--- config.mk ---
export PLATFORM = asap7
export DESIGN_NAME = conv_layer_sched_flat
export DESIGN_NICKNAME = d
export VERILOG_FILES = /design/src/rtl/conv_pkg.sv /design/src/rtl/conv_layer_sched_if.sv /design/src/rtl/sat_counter.sv /design/src/rtl/conv_layer_sched.sv /design/src/flat_wrapper.sv
export SDC_FILE = /design/constraint.sdc
export NUM_CORES = 1
export LEC_CHECK = 0
export BUFFER_PORTS_ARGS = -buffer_cell BUFx2_ASAP7_75t_R
export CAP_MARGIN = 20
export CORE_UTILIZATION = 40
export CORNER = TC
export CTS_CLUSTER_DIAMETER = 8
export CTS_CLUSTER_SIZE = 25
export DETAILED_ROUTE_END_ITERATION = 6
export GPL_TIMING_DRIVEN = 1
export PLACE_DENSITY = 0.62
export REMOVE_ABC_BUFFERS = 1
export SLEW_MARGIN = 20
export SYNTH_ARGS = -nofsm -noshare
export SYNTH_HDL_FRONTEND = slang
export SYNTH_SLANG_ARGS = --single-unit
--- constraint.sdc ---
# times in ps, capacitances in fF
create_clock -name clk -period 2190 [get_ports clk]
set_clock_uncertainty 15 [all_clocks]
set_input_delay 219 -clock clk [delete_from_list [all_inputs] [get_ports clk]]
set_output_delay 219 -clock clk [all_outputs]
set_load 1 [all_outputs]
--- src/rtl/conv_pkg.sv ---
// -----------------------------------------------------------------------------
// conv_pkg
// Shared definitions for the CONV layer scheduler.
//   - state_e          : scheduler FSM states
//   - DEF_*            : default layer geometry
//   - ofm_size/area    : derived geometry helpers (OFM side, square areas)
//   - cnt_width        : bits needed to hold 0..max_val
//   - idx_width        : width of a channel index for n channels
//   - addr_fits        : true when an address range fits in w address bits
// -----------------------------------------------------------------------------
package conv_pkg;

  typedef enum logic [2:0] {
    ST_IDLE,
    ST_LAUNCH,
    ST_RUN,
    ST_NEXT,
    ST_DONE
  } state_e;

  localparam int DEF_IFM_SIZE    = 27;
  localparam int DEF_KERNEL_SIZE = 5;
  localparam int DEF_STRIDE      = 1;
  localparam int DEF_PAD         = 2;
  localparam int DEF_CI          = 3;
  localparam int DEF_CO          = 8;
  localparam int DEF_ADDR_WIDTH  = 16;

  function automatic int ofm_size(input int ifm, input int k, input int s, input int p);
    return (ifm - k + 2 * p) / s + 1;
  endfunction

  function automatic int area(input int side);
    return side * side;
  endfunction

  function automatic int cnt_width(input int max_val);
    return (max_val < 1) ? 1 : $clog2(max_val + 1);
  endfunction

  function automatic int idx_width(input int n);
    return $clog2(n) + 1;
  endfunction

  // A range of v words occupies addresses 0..v-1, so v may equal 2^w.
  function automatic bit addr_fits(input longint v, input int w);
    return v <= (longint'(1) << w);
  endfunction

endpackage

--- src/rtl/conv_layer_sched_if.sv ---
// -----------------------------------------------------------------------------
// conv_layer_sched_if
// Engine handshake and memory address bus between the layer scheduler and one
// CONV engine instance.
//   start_conv : scheduler -> engine, 1-cycle pass start
//   end_conv   : engine -> scheduler, 1-cycle pass complete
//   ifm_read   : engine consumes one IFM word this cycle
//   wgt_read   : engine consumes one weight word this cycle
//   out_valid  : engine produces one output word this cycle
//   ifm_addr   : IFM read address
//   wgt_addr   : weight read address
//   ofm_addr   : OFM write address
//   ofm_we     : OFM write enable
// Modports: master = scheduler side, slave = engine/memory side.
// -----------------------------------------------------------------------------
interface conv_layer_sched_if #(
  parameter int ADDR_WIDTH = 16
);

  logic                  start_conv;
  logic                  end_conv;
  logic                  ifm_read;
  logic                  wgt_read;
  logic                  out_valid;
  logic [ADDR_WIDTH-1:0] ifm_addr;
  logic [ADDR_WIDTH-1:0] wgt_addr;
  logic [ADDR_WIDTH-1:0] ofm_addr;
  logic                  ofm_we;

  modport master (
    output start_conv,
    output ifm_addr,
    output wgt_addr,
    output ofm_addr,
    output ofm_we,
    input  end_conv,
    input  ifm_read,
    input  wgt_read,
    input  out_valid
  );

  modport slave (
    input  start_conv,
    input  ifm_addr,
    input  wgt_addr,
    input  ofm_addr,
    input  ofm_we,
    output end_conv,
    output ifm_read,
    output wgt_read,
    output out_valid
  );

endinterface

--- src/rtl/sat_counter.sv ---
// -----------------------------------------------------------------------------
// sat_counter
// Saturating up-counter used for per-pass word counters.
//   clk, rst_n : clock, asynchronous active-low reset
//   inc        : count one event
//   clr        : synchronous clear (wins over inc)
//   count      : current count, 0..MAX
//   ovf        : combinational, high when inc arrives after MAX+1 events
// The counter accepts MAX+1 events (addresses 0..MAX); the event that reaches
// the last address only marks the counter full. Only an event beyond that is
// an overrun, and the count holds at MAX throughout.
// -----------------------------------------------------------------------------
module sat_counter
  import conv_pkg::*;
#(
  parameter int WIDTH = 4,
  parameter int MAX   = 15
) (
  input  logic             clk,
  input  logic             rst_n,
  input  logic             inc,
  input  logic             clr,
  output logic [WIDTH-1:0] count,
  output logic             ovf
);

  localparam logic [WIDTH-1:0] MAX_V = WIDTH'(MAX);

  logic [WIDTH-1:0] count_q, count_d;
  logic             full_q, full_d;

  always_comb begin
    count_d = count_q;
    full_d  = full_q;
    ovf     = 1'b0;
    if (clr) begin
      count_d = '0;
      full_d  = 1'b0;
    end else if (inc) begin
      if (full_q) begin
        ovf = 1'b1;
      end else if (count_q == MAX_V) begin
        full_d = 1'b1;
      end else begin
        count_d = count_q + WIDTH'(1);
      end
    end
  end

  always_ff @(posedge clk or negedge rst_n) begin
    if (!rst_n) begin
      count_q <= '0;
      full_q  <= 1'b0;
    end else begin
      count_q <= count_d;
      full_q  <= full_d;
    end
  end

  assign count = count_q;

endmodule

--- src/rtl/conv_layer_sched.sv ---
// -----------------------------------------------------------------------------
// conv_layer_sched
// Layer-level scheduler for one CONV engine. Runs one engine pass per
// (output channel, input channel) pair, co outer / ci inner, and turns the
// engine's read/write strobes into IFM, weight and OFM addresses.
//   clk, rst_n : clock, asynchronous active-low reset
//   start      : 1-cycle layer start request (ignored while not idle)
//   abort      : synchronous abort back to idle, highest priority
//   busy       : layer in progress
//   done       : 1-cycle pulse when the last pass has completed
//   err        : sticky address-overrun flag, cleared by the next start
//   ci_idx     : current input channel
//   co_idx     : current output channel
//   bus        : engine handshake + memory addresses (master side)
// -----------------------------------------------------------------------------
module conv_layer_sched
  import conv_pkg::*;
#(
  parameter int IFM_SIZE    = DEF_IFM_SIZE,
  parameter int KERNEL_SIZE = DEF_KERNEL_SIZE,
  parameter int STRIDE      = DEF_STRIDE,
  parameter int PAD         = DEF_PAD,
  parameter int CI          = DEF_CI,
  parameter int CO          = DEF_CO,
  parameter int ADDR_WIDTH  = DEF_ADDR_WIDTH
) (
  input  logic                     clk,
  input  logic                     rst_n,
  input  logic                     start,
  input  logic                     abort,
  output logic                     busy,
  output logic                     done,
  output logic                     err,
  output logic [idx_width(CI)-1:0] ci_idx,
  output logic [idx_width(CO)-1:0] co_idx,
  conv_layer_sched_if.master       bus
);

  localparam int OFM_SIZE = ofm_size(IFM_SIZE, KERNEL_SIZE, STRIDE, PAD);
  localparam int IFM_AREA = area(IFM_SIZE);
  localparam int KER_AREA = area(KERNEL_SIZE);
  localparam int OFM_AREA = area(OFM_SIZE);

  localparam int CI_W  = idx_width(CI);
  localparam int CO_W  = idx_width(CO);
  localparam int PIX_W = cnt_width(IFM_AREA - 1);
  localparam int K_W   = cnt_width(KER_AREA - 1);
  localparam int O_W   = cnt_width(OFM_AREA - 1);

  // Address-space range checks: refuse to elaborate a layer whose tensors do
  // not fit in the address width.
  if (!addr_fits(longint'(CO) * longint'(OFM_AREA), ADDR_WIDTH)) begin : g_ofm_range_err
    $error("conv_layer_sched: CO*OFM_SIZE^2 exceeds the address space");
  end
  if (!addr_fits(longint'(CI) * longint'(IFM_AREA), ADDR_WIDTH)) begin : g_ifm_range_err
    $error("conv_layer_sched: CI*IFM_SIZE^2 exceeds the address space");
  end
  if (!addr_fits(longint'(CO) * longint'(CI) * longint'(KER_AREA), ADDR_WIDTH)) begin : g_wgt_range_err
    $error("conv_layer_sched: CO*CI*KERNEL_SIZE^2 exceeds the address space");
  end

  localparam logic [ADDR_WIDTH-1:0] IFM_AREA_A = ADDR_WIDTH'(IFM_AREA);
  localparam logic [ADDR_WIDTH-1:0] KER_AREA_A = ADDR_WIDTH'(KER_AREA);
  localparam logic [ADDR_WIDTH-1:0] OFM_AREA_A = ADDR_WIDTH'(OFM_AREA);
  localparam logic [ADDR_WIDTH-1:0] CI_A       = ADDR_WIDTH'(CI);
  localparam logic [CI_W-1:0]       CI_LAST    = CI_W'(CI - 1);
  localparam logic [CO_W-1:0]       CO_LAST    = CO_W'(CO - 1);

  state_e          state_q, state_d;
  logic [CI_W-1:0] ci_q, ci_d;
  logic [CO_W-1:0] co_q, co_d;
  logic            err_q, err_d;

  logic             run;
  logic             start_acc;
  logic             cnt_clr;
  logic             last_ci;
  logic             last_co;
  logic             ofm_we;
  logic [PIX_W-1:0] pix_cnt;
  logic [K_W-1:0]   k_cnt;
  logic [O_W-1:0]   o_cnt;
  logic             pix_ovf;
  logic             k_ovf;
  logic             o_ovf;

  assign run       = (state_q == ST_RUN);
  assign start_acc = (state_q == ST_IDLE) && start && !abort;
  assign last_ci   = (ci_q == CI_LAST);
  assign last_co   = (co_q == CO_LAST);

  // Counters restart for every pass (LAUNCH), for a new layer, and on abort.
  assign cnt_clr = abort || start_acc || (state_q == ST_LAUNCH);

  // Only the final input-channel pass carries finished output words.
  assign ofm_we = bus.out_valid && last_ci && run;

  // Strobes outside RUN never reach the counters, so they cannot set err.
  sat_counter #(.WIDTH(PIX_W), .MAX(IFM_AREA - 1)) u_pix_cnt (
    .clk   (clk),
    .rst_n (rst_n),
    .inc   (bus.ifm_read && run),
    .clr   (cnt_clr),
    .count (pix_cnt),
    .ovf   (pix_ovf)
  );

  sat_counter #(.WIDTH(K_W), .MAX(KER_AREA - 1)) u_k_cnt (
    .clk   (clk),
    .rst_n (rst_n),
    .inc   (bus.wgt_read && run),
    .clr   (cnt_clr),
    .count (k_cnt),
    .ovf   (k_ovf)
  );

  sat_counter #(.WIDTH(O_W), .MAX(OFM_AREA - 1)) u_o_cnt (
    .clk   (clk),
    .rst_n (rst_n),
    .inc   (ofm_we),
    .clr   (cnt_clr),
    .count (o_cnt),
    .ovf   (o_ovf)
  );

  // Pass sequencing. The channel indices advance on end_conv; a write that
  // lands in the same cycle still uses the old indices because the address
  // is formed from the registered values.
  always_comb begin
    state_d = state_q;
    ci_d    = ci_q;
    co_d    = co_q;
    case (state_q)
      ST_IDLE: begin
        if (start) begin
          state_d = ST_LAUNCH;
          ci_d    = '0;
          co_d    = '0;
        end
      end
      ST_LAUNCH: begin
        state_d = ST_RUN;
      end
      ST_RUN: begin
        if (bus.end_conv) begin
          if (!last_ci) begin
            ci_d    = ci_q + CI_W'(1);
            state_d = ST_NEXT;
          end else if (!last_co) begin
            ci_d    = '0;
            co_d    = co_q + CO_W'(1);
            state_d = ST_NEXT;
          end else begin
            state_d = ST_DONE;
          end
        end
      end
      ST_NEXT: begin
        state_d = ST_LAUNCH;
      end
      ST_DONE: begin
        state_d = ST_IDLE;
      end
      default: begin
        state_d = ST_IDLE;
      end
    endcase
    if (abort) begin
      state_d = ST_IDLE;
      ci_d    = '0;
      co_d    = '0;
    end
  end

  // Overflow strobes are already suppressed by the counter clear on abort,
  // so err simply holds across an abort.
  always_comb begin
    err_d = err_q | pix_ovf | k_ovf | o_ovf;
    if (start_acc) begin
      err_d = 1'b0;
    end
  end

  always_ff @(posedge clk or negedge rst_n) begin
    if (!rst_n) begin
      state_q <= ST_IDLE;
      ci_q    <= '0;
      co_q    <= '0;
      err_q   <= 1'b0;
    end else begin
      state_q <= state_d;
      ci_q    <= ci_d;
      co_q    <= co_d;
      err_q   <= err_d;
    end
  end

  assign busy           = (state_q == ST_LAUNCH) || (state_q == ST_RUN) || (state_q == ST_NEXT);
  assign done           = (state_q == ST_DONE);
  assign err            = err_q;
  assign ci_idx         = ci_q;
  assign co_idx         = co_q;
  assign bus.start_conv = (state_q == ST_LAUNCH);
  assign bus.ofm_we     = ofm_we;

  assign bus.ifm_addr = ADDR_WIDTH'(ci_q) * IFM_AREA_A + ADDR_WIDTH'(pix_cnt);
  assign bus.wgt_addr = (ADDR_WIDTH'(co_q) * CI_A + ADDR_WIDTH'(ci_q)) * KER_AREA_A
                        + ADDR_WIDTH'(k_cnt);
  assign bus.ofm_addr = ADDR_WIDTH'(co_q) * OFM_AREA_A + ADDR_WIDTH'(o_cnt);

endmodule

--- src/flat_wrapper.sv ---
// flat-port wrapper written by rule: the top's interface ports become plain ports
module conv_layer_sched_flat import conv_pkg::*;
#(
  parameter int IFM_SIZE    = DEF_IFM_SIZE,
  parameter int KERNEL_SIZE = DEF_KERNEL_SIZE,
  parameter int STRIDE      = DEF_STRIDE,
  parameter int PAD         = DEF_PAD,
  parameter int CI          = DEF_CI,
  parameter int CO          = DEF_CO,
  parameter int ADDR_WIDTH  = DEF_ADDR_WIDTH
)
  (clk, rst_n, start, abort, busy, done, err, ci_idx, co_idx, bus_start_conv, bus_ifm_addr, bus_wgt_addr, bus_ofm_addr, bus_ofm_we, bus_end_conv, bus_ifm_read, bus_wgt_read, bus_out_valid);
  conv_layer_sched_if #(.ADDR_WIDTH(ADDR_WIDTH)) bus_i ();
  input  logic clk;
  input  logic rst_n;
  input  logic start;
  input  logic abort;
  output logic busy;
  output logic done;
  output logic err;
  output logic [idx_width(CI)-1:0] ci_idx;
  output logic [idx_width(CO)-1:0] co_idx;
  output wire logic [$bits(bus_i.start_conv)-1:0] bus_start_conv;
  output wire logic [$bits(bus_i.ifm_addr)-1:0] bus_ifm_addr;
  output wire logic [$bits(bus_i.wgt_addr)-1:0] bus_wgt_addr;
  output wire logic [$bits(bus_i.ofm_addr)-1:0] bus_ofm_addr;
  output wire logic [$bits(bus_i.ofm_we)-1:0] bus_ofm_we;
  input wire logic [$bits(bus_i.end_conv)-1:0] bus_end_conv;
  input wire logic [$bits(bus_i.ifm_read)-1:0] bus_ifm_read;
  input wire logic [$bits(bus_i.wgt_read)-1:0] bus_wgt_read;
  input wire logic [$bits(bus_i.out_valid)-1:0] bus_out_valid;
  assign bus_start_conv = bus_i.start_conv;
  assign bus_ifm_addr = bus_i.ifm_addr;
  assign bus_wgt_addr = bus_i.wgt_addr;
  assign bus_ofm_addr = bus_i.ofm_addr;
  assign bus_ofm_we = bus_i.ofm_we;
  assign bus_i.end_conv = bus_end_conv;
  assign bus_i.ifm_read = bus_ifm_read;
  assign bus_i.wgt_read = bus_wgt_read;
  assign bus_i.out_valid = bus_out_valid;
  conv_layer_sched #(.IFM_SIZE(IFM_SIZE), .KERNEL_SIZE(KERNEL_SIZE), .STRIDE(STRIDE), .PAD(PAD), .CI(CI), .CO(CO), .ADDR_WIDTH(ADDR_WIDTH)) u_core (.clk(clk), .rst_n(rst_n), .start(start), .abort(abort), .busy(busy), .done(done), .err(err), .ci_idx(ci_idx), .co_idx(co_idx), .bus(bus_i));
endmodule
# Word-level counts from Yosys, hierarchy flattened
# Index checks and enable logic that the tools add are counted.
word_totals:
  regBits: 39
  latch_bits: 0
  ram_bits: 0
  rom_bits: 0
  inputBits: 8
  output_inout_bits: 60
  wordCells: 120
  n_memories: 0
op_classes:
  add_sub_neg: 9
  multipliers: 4
  n_div: 0
  n_lt_le_gt_ge: 0
  n_eq_ne: 20
  shift: 0
  n_mux: 52
  bitwise_logic: 3
  reduce_logical: 22
op_table:
  columns: ["operator", "n"]
  rows:
  - ["10-bit 2-to-1 mux", 8]
  - ["3-bit 2-to-1 mux", 10]
  - ["1-bit 2-to-1 mux", 22]
  - ["10-bit by 1-bit adder with 10-bit output (second input constant)", 2]
  - ["10-bit equality test (second input constant)", 2]
  - ["4-bit 2-to-1 mux", 5]
  - ["5-bit 2-to-1 mux", 4]
  - ["16-bit by 5-bit adder with 16-bit output", 1]
  - ["16-bit by 5-bit multiplier with 16-bit output (second input constant)", 1]
  - ["14-bit by 10-bit adder with 15-bit output", 1]
  - ["13-bit by 10-bit adder with 14-bit output", 1]
  - ["4-bit by 10-bit multiplier with 14-bit output (second input constant)", 1]
  - ["3-bit by 10-bit multiplier with 13-bit output (second input constant)", 1]
  - ["2-bit by 1-bit inequality test with 1-bit output (second input constant)", 6]
  - ["3-bit inequality test (second input constant)", 4]
  - ["3-bit case mux with 4 select lines", 1]
  - ["3-bit by 2-bit equality test with 1-bit output (second input constant)", 3]
  - ["3-bit AND reduction", 3]
  - ["4-bit case mux with 2 select lines", 1]
  - ["6-bit by 3-bit adder with 7-bit output", 1]
  - ["1-bit logical AND", 6]
  - ["4-bit by 2-bit multiplier with 6-bit output (second input constant)", 1]
  - ["3-bit case mux with 2 select lines", 1]
  - ["2-bit nonzero test", 3]
  - ["16 further kinds", 21]

# Depth between registers and ports, before layout
# Gate-level depths: netlist of run 1.
logic_depth:
  word_depth: 10
  mapped_depth: 20
  depth_no_buf: 16

# Cells and area by module
# From an unflattened synthesis of run 1, not the netlist that was laid out.
hier_totals:
  hier_cells: 651
  hier_area_um2: 78.819
by_module_without_submodules:
  columns: ["module", "instances", "cells_per_inst", "area_each_um2", "seq_area_each_um2"]
  rows:
  - ["conv_layer_sched", 1, 474, 55.317, 4.170]
  - ["sat_counter at u_core.u_o_cnt ...", 2, 70, 9.302, 4.170]
  - ["sat_counter at u_core.u_k_cnt", 1, 37, 4.899, 2.274]

# Worst setup path after synthesis of run 1
# Ideal clock, no wire load.
synth_timing:
  kind: "register -> output"
  start: "reg u_core.co_q[1], in the netlist u_core.co_idx[1]"
  end: "out bus_wgt_addr[9]"
  arrival_ps: 803.5
  required_time_ps: 1956.0
  path_slack_ps: 1152.5
  path_stages_with_launch: 20
  n_path_buf: 3
  path_cell_list: "DFFASRHQNx1 -> BUFx2 -> INVx1 -> FAx1 -> BUFx2 -> OR3x1 -> BUFx3 -> FAx1 -> XNOR2x2 -> FAx1 -> INVx1 -> NOR3x1 -> FAx1 -> NOR2x1 -> AND3x1 -> OA21x2 -> OR5x1 -> AO221x1 -> AO21x1 -> AO21x1"
synth_between:
  elab_chain_cells: 4
synth_lines:
  columns: ["element", "line", "text"]
  rows:
  - ["start, declared", "conv_layer_sched.sv:71", "logic [CO_W-1:0] co_q, co_d;"]
  - ["start signal, assigned", "conv_layer_sched.sv:193", "co_q <= co_d;"]
  - ["4-bit by 2-bit multiplier with 6-bit output", "conv_layer_sched.sv:207", "assign bus.wgt_addr = (ADDR_WIDTH'(co_q) * CI_A + ADDR_WIDTH'(ci_q)) * KER_AREA_A"]
  - ["6-bit by 3-bit adder with 7-bit output", "conv_layer_sched.sv:207", null]
  - ["16-bit by 5-bit multiplier with 16-bit output", "conv_layer_sched.sv:207", null]
  - ["16-bit by 5-bit adder with 16-bit output", "conv_layer_sched.sv:208", "+ ADDR_WIDTH'(k_cnt);"]
  - ["end, declared", "flat_wrapper.sv:25", "output wire logic [$bits(bus_i.wgt_addr)-1:0] bus_wgt_addr;"]
# Every way passes these cells.

# Worst setup path in the final report of run 1
layout_timing:
  start: "reg u_core.co_q[0], in the netlist u_core.co_idx[0]"
  end: "out bus_wgt_addr[9]"
# The elaborated chain is that of the path after synthesis.

==> results of run 1 <==
## cells in the mapped netlist, drive strengths merged
master / instances
AND5: 2
NAND3: 1
NOR3: 4
OAI22: 5
AO32: 4
AOI211: 4
NAND2: 37
TIELO: 1
XOR2: 22
AO21: 38
XNOR2: 55
OR5: 4
BUF: 48
AOI21: 14
AND3: 25
AO31: 1
MAJ: 14
OA222: 1
OA22: 4
OA31: 1
INV: 66
OR2: 14
AO22: 3
OR3: 33
DFFASRHQN: 39
OA211: 17
AND2: 32
AO221: 8
OR4: 7
TIEHI: 1
FA: 20
OA21: 29
AND4: 7
NOR2: 25
OAI21: 13
## final timing paths
path	startpoint	cells after the start	end	slack (ps)
max	u_core.co_idx[0]	17	bus_wgt_addr[9]	844
min	u_core.u_o_cnt.count[8]	2	u_core.u_o_cnt.count[8]	62
max reg2reg	u_core.ci_idx[1]	9	u_core.u_o_cnt.count[9]	1619
min reg2reg	u_core.u_o_cnt.count[8]	2	u_core.u_o_cnt.count[8]	62
max in group asynchronous	rst_n	1	u_core.u_k_cnt.count[2]	1944
min in group asynchronous	rst_n	1	u_core.u_o_cnt.count[1]	179
## final cells by class
cell class / count / area (um2)
Clock buffer: 6 / 0.5832
Tap cell: 98 / 2.858
Inverter: 66 / 2.931
Sequential cell: 39 / 14.78
Timing Repair Buffer: 59 / 4.330
Multi-Input combinational cell: 444 / 52.11
Fill cell: 936 / 98.87
Tie cell: 49 / 2.143
## power by group through the flow
stage / combinational [mW] / clock (mW) / sequential [mW]
6_report: 0.0216 / 0.0110 / 0.0133
3_3_place_gp: 0.0215 / 0 / 0.0136
4_1_cts: 0.0217 / 0.0114 / 0.0133
3_5_place_dp: 0.0216 / 0 / 0.0136
2_1_floorplan: 0.0166 / 0 / 0.0140
5_1_grt: 0.0228 / 0.0120 / 0.0133
## worst max-delay path: cells and delay by family (launching register included)
family                   cells  cell delay [ps]
adder cells (fa/ha/maj)      4              367
AO/OA/AOI/OAI                4              106
buffers and inverters        3              167
flip-flops                   1              139
XOR/XNOR                     1               58
AND/OR/NAND/NOR              5              214
## routing by layer
| metal | global-route usage [%] | vias up | part of all wire (%) |
|---|---|---|---|
| M1 | - | 2045 | - |
| M2 | 17.02 | 2990 | 40 |
| M3 | 14.73 | 270 | 51 |
| M4 | 1.374 | 42 | 6.7 |
| M5 | 1.663 | 0 | 2.6 |
| M6 | 0 | 0 | 0 |
| M7 | 0 | - | 0 |
## cells by family (layout without fill, tap and decap cells)
family / count (synthesis) / after routing / synth area share [%]
and+or+nand+nor: 191 / 191 / 24.13
AOI/OAI and AO/OA: 142 / 142 / 21.87
buffers and inverters: 114 / 131 / 8.903
xor gates and xnor gates: 77 / 77 / 16.82
DFF: 39 / 39 / 20.11
adders and majority gates: 34 / 34 / 8.051
other: 2 / 49 / 0.1190
## state kept, by name, summed over array words and instances (netlist names)
signal	cells
u_core.err	1
u_core.ci_idx	3
u_core.state_q	3
u_core.u_pix_cnt.count	10
u_core.co_idx	4
u_core.u_k_cnt.full_q	1
u_core.u_o_cnt.count	10
u_core.u_o_cnt.full_q	1
u_core.u_k_cnt.count	5
u_core.u_pix_cnt.full_q	1
==> results.tsv, run 1 <==
stage	metric	value	unit
outcome	status	complete, no violations	
finish	drive_gt1_share	38.91	%
power_and_ir_drop	swShare	41.53	%
finish	nNetsFinal	692	
synthesis	syn_area	73.53	um2
power_and_ir_drop	p_clk_share	24.0	%
timing	rsz0062_at_grt	no	
power_and_ir_drop	seqPwrFrac	28.9	%
synthesis	ys_warn_count	1	
power_and_ir_drop	pwr-share-comb	47.1	%
setup_path	crit_top_cell	FAx1	
synthesis	synth_area_leaders	DFFASRHQNx1, XNOR2x2, FAx1	
power_and_ir_drop	p_per_area	574.5	nW/um2
placement	io_buffers	57	
timing	worst_slack	844.4	ps
finish	layout_commonest_cell	INVx1	
drt	viasPerCell	7.026	
drt	drt_iter0_drc	82	
drt	dr_wl_m4	97	um
placement	dp_hpwl	1129	um
timing	max_freq	743.2	MHz
clock_tree	cts-resized-gates	0	
clock_tree	cts.sinks	39	
global_routing	grt_pass1_wl	2335	um
drt	firstDrtPassIters	4	
synthesis	netlist_instances	599	
floorplan	start_util	41.17	%
drt	postRouteAntennaNets	0	
clock_tree	clk_latency	56	ps
placement	place_ws	904.5	ps
power_and_ir_drop	leakage	76.89	nW
drt	drc	0	
setup_path	cp-end-kind	output port	
finish	antenna_cells	0	
finish	fin_cells	761	
clock_tree	cts_tree	done	
timing	fin_crit	1346	ps
floorplan	rows	49	
floorplan	io_pins	68	
synthesis	synth_cell_types	41	
timing	drv_slew	0	
global_routing	grt_overflow	0	
worst_hold_path	hold_path.class	register to register	
synthesis	yosys_register_bits	39	
timing	post-route-period-util	61.44	%
floorplan	die_area	242.0	um2
synthesis	synth_area_leader_cell	DFFASRHQNx1	
clock_tree	cts_root_buffer	BUFx4	
clock_tree	cts_made_buffers	5	
power_and_ir_drop	switchingPower	0.01902	mW
drt	wl_m3	735	um
placement	place_congestion	0.5458	
synthesis	synth_top_cell_area_share	20.11	%
finish	syn2layout_area_growth	8.447	%
drt	wl_per_cell	1.899	um
clock_tree	cts_hold_buf	0	
clock_tree	clockBufferDepth	2	
job	maxCapViolations	0	
global_routing	grt_pass1_vias	4951	
power_and_ir_drop	max-vdd-ir-drop	0.0002147	V
setup_path	cp.required	1956	ps
floorplan	fp.dieW	15.56	um
setup_path	worst-path-max-fanout	25	
setup_path	start_kind	register	
synthesis	avgSynthCellArea	0.1227	um2
clock_tree	post_cts.repair.setup_buffers	0	
setup_path	arrival	1112	ps
synthesis	ys_seq_area_share	20.11	%
floorplan	fp.coreArea	178.6	um2
drt	vias	5347	
setup_path	critPathSlowestCell	FAx1	
timing	worst_slew_pin_slew	214.0	ps
finish	most-common-layout-cells	INVx1, BUFx2, XNOR2x2	
timing	final_hold_viol_count	0	
timing	fin_setup_tns	0	ps
timing	holdWs	62.04	ps
clock_tree	htreeDepth	2	
setup_path	critPathKind	register to output port	
global_routing	gr-usage-all-layers	7.184	%
setup_path	crit_chain	INVx1, FAx1, OR3x1, FAx1, XNOR2x2, FAx1, INVx1, NOR3x1, FAx1, NOR2x1, AND3x1, OA21x2, OR5x1, AO221x1, AO21x1, AO21x1, BUFx2	
timing	setup_viol	0	
setup_path	max_stage_delay	184	ps
drt	drt-m2-wl	575	um
clock_tree	cts.reportedPaths.clkPinSlew	21	ps
global_routing	grt_max_degree	40	
power_and_ir_drop	p_int	0.02671	mW
finish	finalInstanceArea	79.74	um2
drt	wl	1445	um
placement	placed_cells	755	
finish	post-route-util	44.64	%
floorplan	die_h	15.56	um
placement	place_area	79.15	um2
timing	slew_headroom	33.12	%
power_and_ir_drop	finalPower	0.04581	mW
Note: power is estimated with default switching activity, not from simulation.
==> run 2, diff against run 1 <==
--- a/config.mk
+++ b/config.mk
@@ -13,7 +13,7 @@
 export CTS_CLUSTER_SIZE = 25
 export DETAILED_ROUTE_END_ITERATION = 6
 export GPL_TIMING_DRIVEN = 1
-export PLACE_DENSITY = 0.62
+export PLACE_DENSITY = 0.64
 export REMOVE_ABC_BUFFERS = 1
 export SLEW_MARGIN = 20
 export SYNTH_ARGS = -nofsm -noshare
==> constraint.sdc (replaced) <==
# times in ps, capacitances in fF
create_clock -name clk -period 1080 [get_ports clk]
set_clock_uncertainty 15 [all_clocks]
set_input_delay 108 -clock clk [delete_from_list [all_inputs] [get_ports clk]]
set_output_delay 108 -clock clk [all_outputs]
set_load 1 [all_outputs]
==> run 2 against run 1 <==
Sequential power rose by 94%. Combinational power rose by 110%. Count of clock-buffer cells in the layout did not move. Worst setup slack got worse by 780 ps. Routed wire length fell by 0.55%. Clock power rose by 110%. Hold slack got worse by 0.74 ps. Final cell count rose by 0.92%. Critical endpoint unchanged. Highest routed layer unchanged.
==> results.tsv, run 2 (synthesis gave the netlist of run 1 again) <==
stage	metric	value	unit	change
finish	post-route-util	44.99	%	was 44.64%
finish	nNetsFinal	699		was 692
drt	viasPerCell	7.142		was 7.026
clock_tree	clk_latency	56	ps	about the same
timing	drv_slew	0		unchanged
floorplan	fp.dieW	15.56	um	unchanged
setup_path	critPathKind	register to output port		unchanged
floorplan	io_pins	68		unchanged
floorplan	start_util	41.17	%	unchanged
power_and_ir_drop	p_per_area	1164	nW/um2	was 574.5 nW/um2
timing	fin_setup_tns	0	ps	unchanged
drt	postRouteAntennaNets	0		unchanged
worst_hold_path	hold_path.startpoint	u_core.u_o_cnt.count[8]		unchanged
setup_path	arrival	891	ps	was 1112 ps
clock_tree	cts_tree	done		unchanged
clock_tree	cts_hold_buf	0		unchanged
clock_tree	cts_root_buffer	BUFx4		unchanged
finish	layout_commonest_cell	INVx1		unchanged
clock_tree	cts.sinks	39		unchanged
worst_hold_path	min_to	u_core.u_o_cnt.count[8]		unchanged
clock_tree	htreeDepth	2		unchanged
outcome	status	complete, no violations		unchanged
global_routing	gr-usage-all-layers	7.234	%	was 7.184%
setup_path	cp.required	957	ps	was 1956 ps
finish	antenna_cells	0		unchanged
setup_path	crit_top_cell	FAx1		unchanged
setup_path	worst-path-max-fanout	7		was 25
timing	final_hold_viol_count	0		unchanged
setup_path	crit_chain	INVx1, FAx1, OR3x1, FAx1, XNOR2x2, FAx1, INVx1, NOR3x1, FAx1, NOR2x1, AND3x1, OA21x2, OR5x1, AO221x1, AO21x1, AO21x1, BUFx2		unchanged
setup_path	critPathSlowestCell	FAx1		unchanged
finish	syn2layout_area_growth	9.280	%	was 8.447%
clock_tree	cts-resized-gates	0		unchanged
setup_path	r2r_slack	594	ps	was 1619 ps
finish	drive_gt1_share	39.55	%	was 38.91%
drt	drc	0		unchanged
floorplan	die_h	15.56	um	unchanged
floorplan	rows	49		unchanged
clock_tree	post_cts.repair.setup_buffers	0		unchanged
setup_path	max_stage_delay	140	ps	was 184 ps
placement	io_buffers	57		unchanged
global_routing	grt_overflow	0		unchanged
timing	post-route-period-util	93.88	%	
timing	rsz0062_at_grt	no		unchanged
timing	fin_crit	1014	ps	
clock_tree	cts.reportedPaths.clkPinSlew	22	ps	was 21 ps
worst_hold_path	whs_path_depth	2		unchanged
clock_tree	cts_made_buffers	5		unchanged
timing	worst_slew_pin_slew	192.8	ps	was 214.0 ps
drt	wl	1437	um	was 1445 um
power_and_ir_drop	max-vdd-ir-drop	0.0004705	V	was 0.0002147 V
global_routing	grt_pass1_vias	5138		was 4951
finish	fin_cells	768		was 761
global_routing	grt_pass1_wl	2392	um	was 2335 um
drt	drt_iter0_drc	145		was 82
finish	most-common-layout-cells	INVx1, BUFx2, XNOR2x2		unchanged
setup_path	r2r-end	u_core.u_o_cnt.count[9]		unchanged
placement	place_ws	131.7	ps	was 904.5 ps
floorplan	die_area	242.0	um2	unchanged
placement	placed_cells	762		was 755
drt	firstDrtPassIters	4		unchanged
job	maxCapViolations	0		unchanged
setup_path	rr_worst_depth	10		was 9
timing	worst_slack	66.13	ps	was 844.4 ps
worst_hold_path	hold_path.class	register to register		unchanged
placement	place_congestion	0.5324		was 0.5458
power_and_ir_drop	leakage	78.29	nW	was 76.89 nW
global_routing	grt_max_degree	40		unchanged
finish	fill_cells	944		was 936
placement	dp_hpwl	1114	um	was 1129 um
drt	vias	5485		was 5347
timing	setup_viol	0		unchanged
floorplan	fp.coreArea	178.6	um2	unchanged
clock_tree	clockBufferDepth	2		unchanged
setup_path	cp-end-kind	output port		unchanged
drt	wl_per_cell	1.871	um	was 1.899 um
setup_path	start_kind	register		unchanged
setup_path	timing.rr.start	u_core.ci_idx[2]		was u_core.ci_idx[1]
timing	max_freq	986.3	MHz	
timing	slew_headroom	39.75	%	was 33.12%
-- run 2: cell count changes in the layout (fill, tap and decap cells not counted), sizes merged --
cell | previous run | this run
BUF | 65 | 72
-- run 2: per-layer routing --
layer  wire length [um]  vias up  track usage (%)  part of all wire, %
M1                    -     2060                -                    -
M5                   32        0            1.360                  2.2
M6                    0        0                0                    0
M2                  566     3114            16.96                   39
M3                  727      276            15.03                   51
M4                  111       35            1.617                  7.7
M7                    0        -                0                    0
-- run 2: how the worst max path moves through the flow --
stage	start	endpoint	slack [ps]	cells past startpoint
CTS	u_core.co_idx[0]	bus_wgt_addr[9]	63	17
floorplan	u_core.co_idx[0]	bus_wgt_addr[9]	12	16
global route	u_core.co_idx[0]	bus_wgt_addr[9]	26	17
finish	u_core.co_idx[0]	bus_wgt_addr[9]	66	17
global placement	u_core.ci_idx[1]	bus_wgt_addr[9]	145	17
detailed placement	u_core.co_idx[0]	bus_wgt_addr[9]	132	17
-- run 2: final cells by class --
| cell class | count | area, um2 | share of cell area, % |
|---|---|---|---|
| timing repair buffer | 66 | 4.943 | 6.151 |
| tap | 98 | 2.858 | 3.557 |
| sequential | 39 | 14.78 | 18.40 |
| clock buffer | 6 | 0.5832 | 0.7258 |
| tie | 49 | 2.143 | 2.667 |
| inverter | 66 | 2.931 | 3.647 |
| multi-input combinational | 444 | 52.11 | 64.85 |
-- run 2: per-stage QoR --
step           hold slack, ps  total power [mW]  area (um2)
2_1_floorplan           57.63           0.06186       71.97
3_3_place_gp            59.71           0.07138       79.77
3_5_place_dp            61.12           0.07168       79.77
4_1_cts                 61.20           0.09411       80.35
5_1_grt                 62.93           0.09791       80.35
6_report                61.30           0.09350       80.35
-- run 2: power by group --
group	switching [mW]	leakage, nW	total [mW]	internal (mW)
clock network	0.0133	0.665	0.0227	0.00934
logic	0.0245	72.1	0.0450	0.0204
registers	0.00122	5.50	0.0258	0.0246
-- run 2: critical path: cells and delay by family (launching register included) --
family | cells | cell delay, ps
AOI/OAI and AO/OA | 4 | 107
xor gates and xnor gates | 1 | 58
adders and majority gates | 4 | 323
buffers and inverters | 3 | 68
DFF | 1 | 63
and+or+nand+nor | 5 | 213
==> run 3, diff against run 2 <==
--- a/config.mk
+++ b/config.mk
@@ -13,7 +13,7 @@
 export CTS_CLUSTER_SIZE = 25
 export DETAILED_ROUTE_END_ITERATION = 6
 export GPL_TIMING_DRIVEN = 1
-export PLACE_DENSITY = 0.64
+export PLACE_DENSITY_LB_ADDON = 0.15
 export REMOVE_ABC_BUFFERS = 1
 export SLEW_MARGIN = 20
 export SYNTH_ARGS = -nofsm -noshare
==> run 3 against run 2 <==
Global-route usage up 0.055 points. Die area stayed put. Maximum frequency decreased by 0.37%. Routed wire length is 0.77% higher. Via count shrank 2.1%.
==> results.tsv, run 3 (synthesis gave the netlist of run 1 again) <==
stage	metric	value	unit	change
drt	wl_per_cell	1.881	um	was 1.871 um
setup_path	crit_chain	INVx1, FAx1, OR3x1, FAx1, XNOR2x2, FAx1, INVx1, NOR3x1, FAx1, NOR2x1, AND3x1, OA21x2, OR5x1, AO221x1, AO21x1, AO21x1, BUFx2		unchanged
clock_tree	clk_latency	57	ps	was 56 ps
setup_path	rr_worst_depth	10		unchanged
clock_tree	post_cts.repair.setup_buffers	0		unchanged
global_routing	grt_overflow	0		unchanged
timing	slew_headroom	36.92	%	was 39.75%
setup_path	worst-path-max-fanout	7		unchanged
setup_path	crit_start	u_core.co_idx[0]		unchanged
timing	holdWs	59.82	ps	was 61.30 ps
job	maxCapViolations	0		unchanged
clock_tree	cts_hold_buf	0		unchanged
floorplan	rows	49		unchanged
clock_tree	cts_root_buffer	BUFx4		unchanged
timing	fin_setup_tns	0	ps	unchanged
placement	place_congestion	0.5313		was 0.5324
finish	fin_cells	770		was 768
power_and_ir_drop	seqPwrFrac	25.5	%	was 27.6%
setup_path	r2r_slack	595	ps	was 594 ps
timing	worst_slack	62.33	ps	was 66.13 ps
timing	fin_crit	1018	ps	was 1014 ps
power_and_ir_drop	p_int	0.06068	mW	was 0.05434 mW
worst_hold_path	hold_path.class	register to register		unchanged
finish	drive_gt1_share	39.73	%	was 39.55%
drt	vias	5371		was 5485
placement	dp_hpwl	1129	um	was 1114 um
floorplan	start_util	41.17	%	unchanged
global_routing	gr-usage-all-layers	7.289	%	was 7.234%
floorplan	fp.dieW	15.56	um	unchanged
setup_path	path_buf_inv	3		unchanged
drt	wl	1448	um	was 1437 um
finish	antenna_cells	0		unchanged
placement	place_area	79.77	um2	unchanged
finish	finalInstanceArea	80.73	um2	was 80.35 um2
clock_tree	cts_tree	done		unchanged
drt	drt_iter0_drc	139		was 145
finish	multi_input_comb_area	52.11	um2	unchanged
timing	drv_slew	0		unchanged
floorplan	fp.coreArea	178.6	um2	unchanged
setup_path	critPathCapture	bus_wgt_addr[9]		unchanged
power_and_ir_drop	swShare	39.99	%	was 41.80%
setup_path	cp_top_family	adder cells		unchanged
clock_tree	clockBufferDepth	2		unchanged
clock_tree	htreeDepth	2		unchanged
placement	placed_cells	762		unchanged
setup_path	path_depth	17		unchanged
clock_tree	cts-resized-gates	0		unchanged
placement	place_ws	127.8	ps	was 131.7 ps
power_and_ir_drop	switchingPower	0.04048	mW	was 0.03909 mW
power_and_ir_drop	max-vdd-ir-drop	0.0007318	V	was 0.0004705 V
setup_path	critPathSlowestCell	FAx1		unchanged
finish	regArea	14.78	um2	unchanged
setup_path	start_kind	register		unchanged
finish	fill_cells	976		was 944
drt	viasPerCell	6.975		was 7.142
setup_path	critPathKind	register to output port		unchanged
global_routing	grt_pass1_wl	2394	um	was 2392 um
timing	rsz0062_at_grt	no		unchanged
timing	max_freq	982.6	MHz	was 986.3 MHz
floorplan	io_pins	68		unchanged
power_and_ir_drop	p_per_area	1254	nW/um2	was 1164 nW/um2
outcome	status	complete, no violations		unchanged
setup_path	cp.required	957	ps	about the same
setup_path	cp-end-kind	output port		unchanged
timing	post-route-period-util	94.23	%	was 93.88%
floorplan	die_area	242.0	um2	unchanged
setup_path	r2r-end	u_core.u_o_cnt.count[9]		unchanged
clock_tree	cts.sinks	39		unchanged
power_and_ir_drop	finalPower	0.1012	mW	was 0.09350 mW
finish	most-common-layout-cells	INVx1, BUFx2, XNOR2x2		unchanged
finish	layout_commonest_cell	INVx1		unchanged
timing	setup_viol	0		unchanged
global_routing	grt_pass1_vias	5085		was 5138
clock_tree	cts_made_buffers	5		unchanged
drt	firstDrtPassIters	5		was 4
clock_tree	cts.reportedPaths.clkPinSlew	25	ps	was 22 ps
drt	postRouteAntennaNets	0		unchanged
power_and_ir_drop	leakage	78.85	nW	was 78.29 nW
global_routing	grt_max_degree	40		unchanged
setup_path	arrival	895	ps	was 891 ps
timing	final_hold_viol_count	0		unchanged
drt	drc	0		unchanged
timing	worst_slew_pin_slew	201.9	ps	was 192.8 ps
finish	nNetsFinal	699		unchanged
finish	syn2layout_area_growth	9.796	%	was 9.280%
floorplan	die_h	15.56	um	unchanged
power_and_ir_drop	pwr-share-comb	44.5	%	was 48.1%
finish	post-route-util	45.20	%	was 44.99%
power_and_ir_drop	p_clk_share	30.0	%	was 24.3%
setup_path	crit_top_cell	FAx1		unchanged
setup_path	timing.rr.start	u_core.ci_idx[0]		was u_core.ci_idx[2]
setup_path	max_stage_delay	141	ps	was 140 ps
placement	io_buffers	57		unchanged
run 3: worst min path at each step:
stage,start,to,slack (ps),cells past startpoint
CTS,u_core.u_o_cnt.count[8],u_core.u_o_cnt.count[8],60,2
detailed placement,u_core.u_o_cnt.count[8],u_core.u_o_cnt.count[8],61,2
finish,u_core.u_o_cnt.count[8],u_core.u_o_cnt.count[8],60,2
floorplan,u_core.u_o_cnt.count[8],u_core.u_o_cnt.count[8],58,2
global placement,u_core.u_o_cnt.count[8],u_core.u_o_cnt.count[8],60,2
global route,bus_end_conv,u_core.state_q[1],59,3
run 3: final cells by class:
cell class / count / area share (%)
clock buffers: 7 / 1.102
multi-input cells: 444 / 64.55
clock inverters: 1 / 0.09030
flip-flops and latches: 39 / 18.31
tie cells: 49 / 2.655
well taps: 98 / 3.540
inverters: 66 / 3.630
repair buffers: 66 / 6.122
run 3: power by group through the flow:
stage | clock, mW | combinational, mW | sequential (mW)
global placement | 0 | 0.0450 | 0.0266
floorplan | 0 | 0.0335 | 0.0283
global route | 0.0324 | 0.0476 | 0.0259
finish | 0.0304 | 0.0451 | 0.0258
detailed placement | 0 | 0.0452 | 0.0266
CTS | 0.0310 | 0.0453 | 0.0258
run 3: worst register-to-register path: stages (launching register included):
cell and delay (ps):
DFFASRHQNx1 61, BUFx3 54, AND2x4 44, AND5x2 47, OA211x2 35, NOR3x1 22
OR4x1 53, OR3x1 46, OR3x1 38, XOR2x2 37, AND2x4 18
run 3: layer usage:
metal	up-vias	wire, um	global-route usage (%)
M4	42	94	1.633
M5	0	39	1.612
M1	2060	-	-
M3	231	733	15.14
M7	-	0	0
M2	3038	582	16.87
M6	0	0	0
